===== src/rtl/alu_result_fifo.sv =====
// Purpose: first-word-fall-through FIFO buffering ALU mux results with tag and status flags.
// Latency: 1 cycle from a push into an empty FIFO to out_valid; there is no same-cycle bypass.
// Backpressure: in_ready = !full, driven from registered state only; out_* hold while out_ready=0.
module alu_result_fifo #(
  parameter int WIDTH = 8,
  parameter int SEL_W = 3,
  parameter int DEPTH = 4
) (
  input  logic                     clk,
  input  logic                     reset,
  input  logic                     in_valid,
  output logic                     in_ready,
  input  logic [WIDTH-1:0]         in_data,
  input  logic [SEL_W-1:0]         in_sel,
  output logic                     out_valid,
  input  logic                     out_ready,
  output logic [WIDTH-1:0]         out_data,
  output logic [SEL_W-1:0]         out_sel,
  output logic                     out_zero,
  output logic                     out_neg,
  output logic                     out_par,
  output logic [$clog2(DEPTH):0]   count
);

  localparam int AW = $clog2(DEPTH);
  localparam int CW = AW + 1;

  // Entry layout: flags are captured at enqueue so the consumer never recomputes them.
  typedef struct packed {
    logic [SEL_W-1:0] sel;
    logic [WIDTH-1:0] dat;
    logic             zero;
    logic             neg;
    logic             par;
  } entry_t;

  entry_t          r_mem [DEPTH];
  logic [AW-1:0]   r_wr_ptr;
  logic [AW-1:0]   r_rd_ptr;
  logic [CW-1:0]   r_count;

  logic            w_full;
  logic            w_empty;
  logic            w_push;
  logic            w_pop;
  entry_t          w_wr_entry;
  entry_t          w_head;

  assign w_full  = (r_count == CW'(DEPTH));
  assign w_empty = (r_count == '0);
  assign w_push  = in_valid & ~w_full;
  assign w_pop   = out_valid & out_ready;

  // Build the stored entry, including status flags derived from the incoming value.
  always_comb begin
    w_wr_entry      = '0;
    w_wr_entry.sel  = in_sel;
    w_wr_entry.dat  = in_data;
    w_wr_entry.zero = ~|in_data;
    w_wr_entry.neg  = in_data[WIDTH-1];
    w_wr_entry.par  = ^in_data;
  end

  // Storage write; contents need no reset because count gates visibility.
  always_ff @(posedge clk) begin
    if (!reset && w_push) begin
      r_mem[r_wr_ptr] <= w_wr_entry;
    end
  end

  // Pointer and occupancy update; reset wins over any simultaneous push or pop.
  always_ff @(posedge clk) begin
    if (reset) begin
      r_wr_ptr <= '0;
      r_rd_ptr <= '0;
      r_count  <= '0;
    end else begin
      if (w_push) r_wr_ptr <= r_wr_ptr + 1'b1;
      if (w_pop)  r_rd_ptr <= r_rd_ptr + 1'b1;
      case ({w_push, w_pop})
        2'b10:   r_count <= r_count + 1'b1;
        2'b01:   r_count <= r_count - 1'b1;
        default: r_count <= r_count;
      endcase
    end
  end

  // Occupancy must never pass DEPTH; the port handshake makes this unreachable.
  always_ff @(posedge clk) begin
    if (!reset) begin
      assert (r_count <= CW'(DEPTH));
    end
  end

  // Head presentation; all data and flag outputs are forced low while empty.
  always_comb begin
    w_head = r_mem[r_rd_ptr];
    if (w_empty) begin
      w_head = '0;
    end
  end

  assign in_ready  = ~w_full;
  assign out_valid = ~w_empty;
  assign out_data  = w_head.dat;
  assign out_sel   = w_head.sel;
  assign out_zero  = w_head.zero;
  assign out_neg   = w_head.neg;
  assign out_par   = w_head.par;
  assign count     = r_count;

endmodule


===== config.mk =====
export PLATFORM = asap7
export DESIGN_NAME = alu_result_fifo
export DESIGN_NICKNAME = d
export VERILOG_FILES = /design/src/rtl/alu_result_fifo.sv
export SDC_FILE = /design/constraint.sdc
export NUM_CORES = 1
export LEC_CHECK = 0
export ABC_AREA = 1
export BUFFER_PORTS_ARGS = -buffer_cell BUFx4_ASAP7_75t_R
export CAP_MARGIN = 20
export CORE_ASPECT_RATIO = 1.75
export CORE_UTILIZATION = 45
export CORNER = BC
export DETAILED_ROUTE_END_ITERATION = 10
export PLACE_DENSITY = 0.64
export SYNTH_ARGS = -nofsm -noshare
export SYNTH_HDL_FRONTEND = slang
export SYNTH_SLANG_ARGS = --single-unit
export TNS_END_PERCENT = 5

===== constraint.sdc =====
# times in ps, capacitances in fF
create_clock -name clk -period 330 [get_ports clk]
set_clock_uncertainty 10 [all_clocks]
set_input_delay 16.5 -clock clk [delete_from_list [all_inputs] [get_ports clk]]
set_output_delay 16.5 -clock clk [all_outputs]
set_load 2 [all_outputs]

==> results of run 1 <==
[what timing repair did]
action,4_1_cts,5_1_grt
resized for setup,0,0
endpoints found under the hold margin,51,0
hold buffers,26,0
[power breakdown]
group	total (W)	internal, W	switching (W)	leakage, nW
combinational	0.000393	0.000218	0.000175	19.8
clock	0.000229	0.000127	0.000103	1.46
sequential	0.000471	0.000413	0.0000577	8.84
total	0.00109	0.000758	0.000335	30.1
[placed cells by master (no fill, tap or decap), types with 2 or more instances in the layout]
master / n
AND2x2: 3
AO21x1: 62
AOI21x1: 18
BUFx12: 2
BUFx2: 27
BUFx3: 2
BUFx4: 42
BUFx4f: 2
DFFHQNx1: 61
INVx1: 15
INVx3: 2
NAND2x1: 48
NAND2x2: 5
NOR2x1: 9
NOR2x2: 2
OA21x2: 45
OAI21x1: 14
OR2x2: 2
OR4x1: 2
XOR2x2: 7
[worst max-delay path: cells and delay by family, from the launching register on]
kind                   cells  cell delay [ps]
buffers and inverters      3              119
AOI/OAI and AO/OA          3               61
DFF                        1               37
[path summary, 6_finish.rpt]
kind                                               start                       end  slack [ps]  cells past startpoint
worst max-delay path                            register                  out_zero          37                      6
worst max register to register     count[1]$_SDFFE_PP0P_    r_mem[1][13]$_DFFE_PP_          94                      5
worst min register to register  r_wr_ptr[1]$_SDFFE_PP0P_  r_wr_ptr[1]$_SDFFE_PP0P_          31                      1
worst min-delay path                           out_ready                  register           2                      4
[through the flow]
stage	instance area [um2]	hold slack [ps]	utilization [%]	total power [W]	setup slack, ps
3_3_place_gp	46.9	22.3	50.7	0.000865	91.4
6_report	50.7	1.65	54.8	0.00109	36.9
5_1_grt	50.7	0.0114	54.8	0.00113	24.7
2_1_floorplan	42.6	12.1	-	0.000779	129
3_5_place_dp	46.9	22.5	50.7	0.000866	89.1
4_1_cts	50.7	0.721	54.8	0.00110	38.5
[per-layer routing]
metal | wire length [um] | vias to the layer above
M7 | 0 | -
M3 | 470 | 84
M6 | 0 | 0
M5 | 24 | 0
M4 | 38 | 23
M1 | - | 1174
M2 | 295 | 1570
[state kept, by name, summed over array words and instances, names as in the netlist, named ones only]
signal,count
r_wr_ptr,2
count,3
r_mem,52
r_rd_ptr,2
[cell type report]
type                            count  area [um2]
Clock buffer                       14        1.69
Clock inverter                      2       0.146
Fill cell                         506        41.9
Inverter                           16       0.714
Multi-Input combinational cell    222        22.1
Sequential cell                    61        17.8
Tap cell                           94        2.74
Timing Repair Buffer               61        5.44
[kinds of logic (layout without fill, tap and decap cells)]
group,after synthesis,after routing,synth area share [%]
and+or+nand+nor,75,75,16.7
DFF,61,61,41.8
xor gates and xnor gates,8,8,3.01
buffers and inverters,34,93,6.26
AOI/OAI and AO/OA,139,139,32.3
==> flow_summary.ini, run 1 <==
[sta]
fin_crit_ps = 293
fmax_mhz = 3410
fin_setup_tns_ps = 0
grt_setup_unrepaired = no
maxSlewHeadroom_pct = 59.5
tightest_slew_ps = 130
finalSetupViolCount = 0
hold_viol = 0
post-route-period-util_pct = 88.8
slew_violations = 0

[yosys]
synth_flop_cell = DFFHQNx1
ys_seq_area_share_pct = 41.8
syn_avg_cell_area_um2 = 0.134
yosys-top-cells-area = DFFHQNx1 42%, AO21x1 13%, OA21x2 11%, NAND2x1 9.9%, AOI21x1 4.9%
ys_types = 24
async_reset_ff_share_pct = 0
netlist_area_um2 = 42.6
synth_commonest_cells = 62 x AO21x1, 61 x DFFHQNx1, 48 x NAND2x1
ys_seq_elements = 61
syn_inst = 317
synth_most_common_cell = AO21x1
yosysTopAreaCell = DFFHQNx1
synth_fp_nets = 332
ys_warn_count = 1
synth_top_area_share_pct = 41.8

[drt]
drt_wl_total_um = 828
avgRoutedWirePerCell_um = 1.76
vias = 2851
drt_pass1_iterations = 2
postRouteAntennaNets = 0
viasPerCell = 6.07
drt_iter0_drc = 29
drc = 0

[worst_hold_path]
hold_class = in -> reg

[worst_setup_path]
critical_path_arrival_ps = 267
max_stage_delay_ps = 63
slowest_stage = INVx1
worstPathRequired_ps = 304
path_cells = BUFx3 > INVx1 > AO21x1 > AO21x1 > AOI21x1 > BUFx4
cp_common_cell = AO21x1
crit_fanout = 27
crit_path_end_kind = output port
start_kind = register
path_class = reg -> out

[grt]
grt.overflow.total = 0
grt.total_usage_pct = 7.80
grt_use_m2_pct = 14.7
grt_max_degree = 28
grt_pass1_wl_um = 1350
grt_busiest_layer = M3
grt_pass1_vias = 2791
grt_use_m3_pct = 17.4
use_m4_pct = 2.51

[finish]
antenna_cells = 0
syn_to_final_growth_pct = 18.9
final_layout_size_suffix_gt1_share_pct = 38.3
final_cell_count_no_fill = 470
fin_nets = 386

[floorplanning]
core-area_um2 = 92.5
die_w_um = 9.35
std_cell_rows = 47
num_io_pins = 34
initial_core_util_pct = 46.0
die_area_um2 = 139
die_h_um = 14.9

[power_and_ir_drop]
ir_worst_vdd_mv = 3.73
leakage_nw = 30.1
pwr_density_cell_nw_per_um2 = 21600

[placement]
gp_congestion = 0.540
io_buffers = 33
dp.cells = 428
dp_hpwl_um = 561

[clocking]
root_buffer = BUFx4
h-tree-depth = 3
cts.clk_slew.worst_paths_ps = 15
clkSinkCount = 61
cts_buffers = 9
clock_latency_ps = 46
ctsLongestPathBuffers = 2
cts_setup_buffers = 0
cts_tree = built

[run]
maxCapViolCount = 0

[status]
status = finished clean
No activity file was read; power rests on OpenSTA's default activity.
==> inputs of run 2 (changes only) <==
RECOVER_POWER = 100   (was not set)
==> flow_summary.ini, run 2 (synthesis results as in run 1) <==
[clocking]
clock_latency_ps = 45
h-tree-depth = 3
cts.clk_slew.worst_paths_ps = 15
cts_tree = built
root_buffer = BUFx4
cts_buffers = 9
ctsLongestPathBuffers = 2
clkSinkCount = 61
cts_setup_buffers = 0

[worst_setup_path]
crit_path_end_kind = output port
start_kind = register
path_class = reg -> out
worstPathRequired_ps = 304
crit_fanout = 27
critical_path_arrival_ps = 269

[drt]
drt_wl_total_um = 831
avgRoutedWirePerCell_um = 1.77
drt_iter0_drc = 23
drt_pass1_iterations = 2
drc = 0
vias = 2856
postRouteAntennaNets = 0
viasPerCell = 6.08

[floorplanning]
die_w_um = 9.35
die_area_um2 = 139
initial_core_util_pct = 46.0
num_io_pins = 34
die_h_um = 14.9
std_cell_rows = 47
core-area_um2 = 92.5

[placement]
io_buffers = 33
dp_hpwl_um = 561
gp_congestion = 0.540
dp.cells = 428

[finish]
fillers = 512
final_common_cell = AO21x1
top_register = r_mem
antenna_cells = 0
final_cell_count_no_fill = 470
fin_nets = 386
final_cell_mix = 62 x AO21x1, 61 x DFFHQNx1, 52 x NAND2x1
multiInputGateArea_um2 = 21.8
final_layout_size_suffix_gt1_share_pct = 36.4
regArea_um2 = 17.8
syn_to_final_growth_pct = 18.1
largest_reg_flops = 52

[grt]
grt_max_degree = 28
grt.overflow.total = 0
grt_pass1_wl_um = 1350
grt.total_usage_pct = 7.80
grt_pass1_vias = 2791

[power_and_ir_drop]
clockPowerShare_pct = 21.0
pwr_density_cell_nw_per_um2 = 21700
p_int_w = 0.000758
leakage_nw = 29.7
p_switching_w = 0.000334
switching_share_pct = 30.6
combinationalPowerShare_pct = 35.9
p_seq_share_pct = 43.1
ir_worst_vdd_mv = 3.73

[sta]
holdWs_ps = 1.39
slew_violations = 0
post-route-period-util_pct = 89.6
fmax_mhz = 3380
maxSlewHeadroom_pct = 46.1
tightest_slew_ps = 173
finalSetupViolCount = 0
fin_crit_ps = 296
grt_setup_unrepaired = no
hold_viol = 0
fin_setup_tns_ps = 0

[status]
status = finished clean

[run]
maxCapViolCount = 0

[worst_hold_path]
hold_class = in -> reg
==> run 2: path summary, 6_finish.rpt <==
check                            from  cells after the start  slack, ps                        to
max reg2reg     count[1]$_SDFFE_PP0P_                      5         59    r_mem[1][13]$_DFFE_PP_
min reg2reg  r_wr_ptr[1]$_SDFFE_PP0P_                      1         30  r_wr_ptr[1]$_SDFFE_PP0P_
min                         out_ready                      4          1                  register
max                          register                      6         34                  out_zero
==> run 2: area by class of cell <==
| type | instances | area share (%) |
|---|---|---|
| timing repair buffer | 61 | 10.8 |
| sequential | 61 | 35.4 |
| inverter | 16 | 1.39 |
| tap | 94 | 5.45 |
| clock buffer | 14 | 3.36 |
| multi-input combinational | 222 | 43.3 |
| clock inverter | 2 | 0.290 |
==> run 2: metal layers <==
| layer | GRT usage [%] | routed length [um] | up-vias |
|---|---|---|---|
| M5 | 2.92 | 23 | 0 |
| M1 | - | - | 1174 |
| M2 | 14.7 | 300 | 1576 |
| M4 | 2.51 | 38 | 23 |
| M3 | 17.4 | 469 | 83 |
| M7 | 0 | 0 | - |
| M6 | 0 | 0 | 0 |
==> run 2: repair_timing <==
action	in CTS	in global routing
endpoints found under the setup margin	0	0
resized for setup	0	0
endpoints found under the hold margin	51	0
hold buffers	26	0
==> run 2: power by group through the flow <==
stage	clock network (W)	logic (W)	registers, W
2_1_floorplan	0	0.000307	0.000472
3_3_place_gp	0	0.000383	0.000482
3_5_place_dp	0	0.000385	0.000481
4_1_cts	0.000232	0.000395	0.000471
5_1_grt	0.000240	0.000411	0.000474
6_report	0.000230	0.000391	0.000470
==> run 2: through the flow <==
stage / area (um2) / setup slack, ps / utilization, % / power, W
global route: 50.3 / 24.7 / 54.4 / 0.00113
finish: 50.3 / 34.2 / 54.4 / 0.00109
detailed placement: 46.9 / 89.1 / 50.7 / 0.000866
CTS: 50.7 / 38.5 / 54.8 / 0.00110
floorplan: 42.6 / 129 / - / 0.000779
global placement: 46.9 / 91.4 / 50.7 / 0.000865
==> run 2: worst max-delay path, cell delays in order, from the launching register on <==
cell and delay [ps]:
DFFHQNx1 36, BUFx3 31, INVx1 64, AO21x1 33, AO21x1 18, AOI21x1 11
BUFx4 25
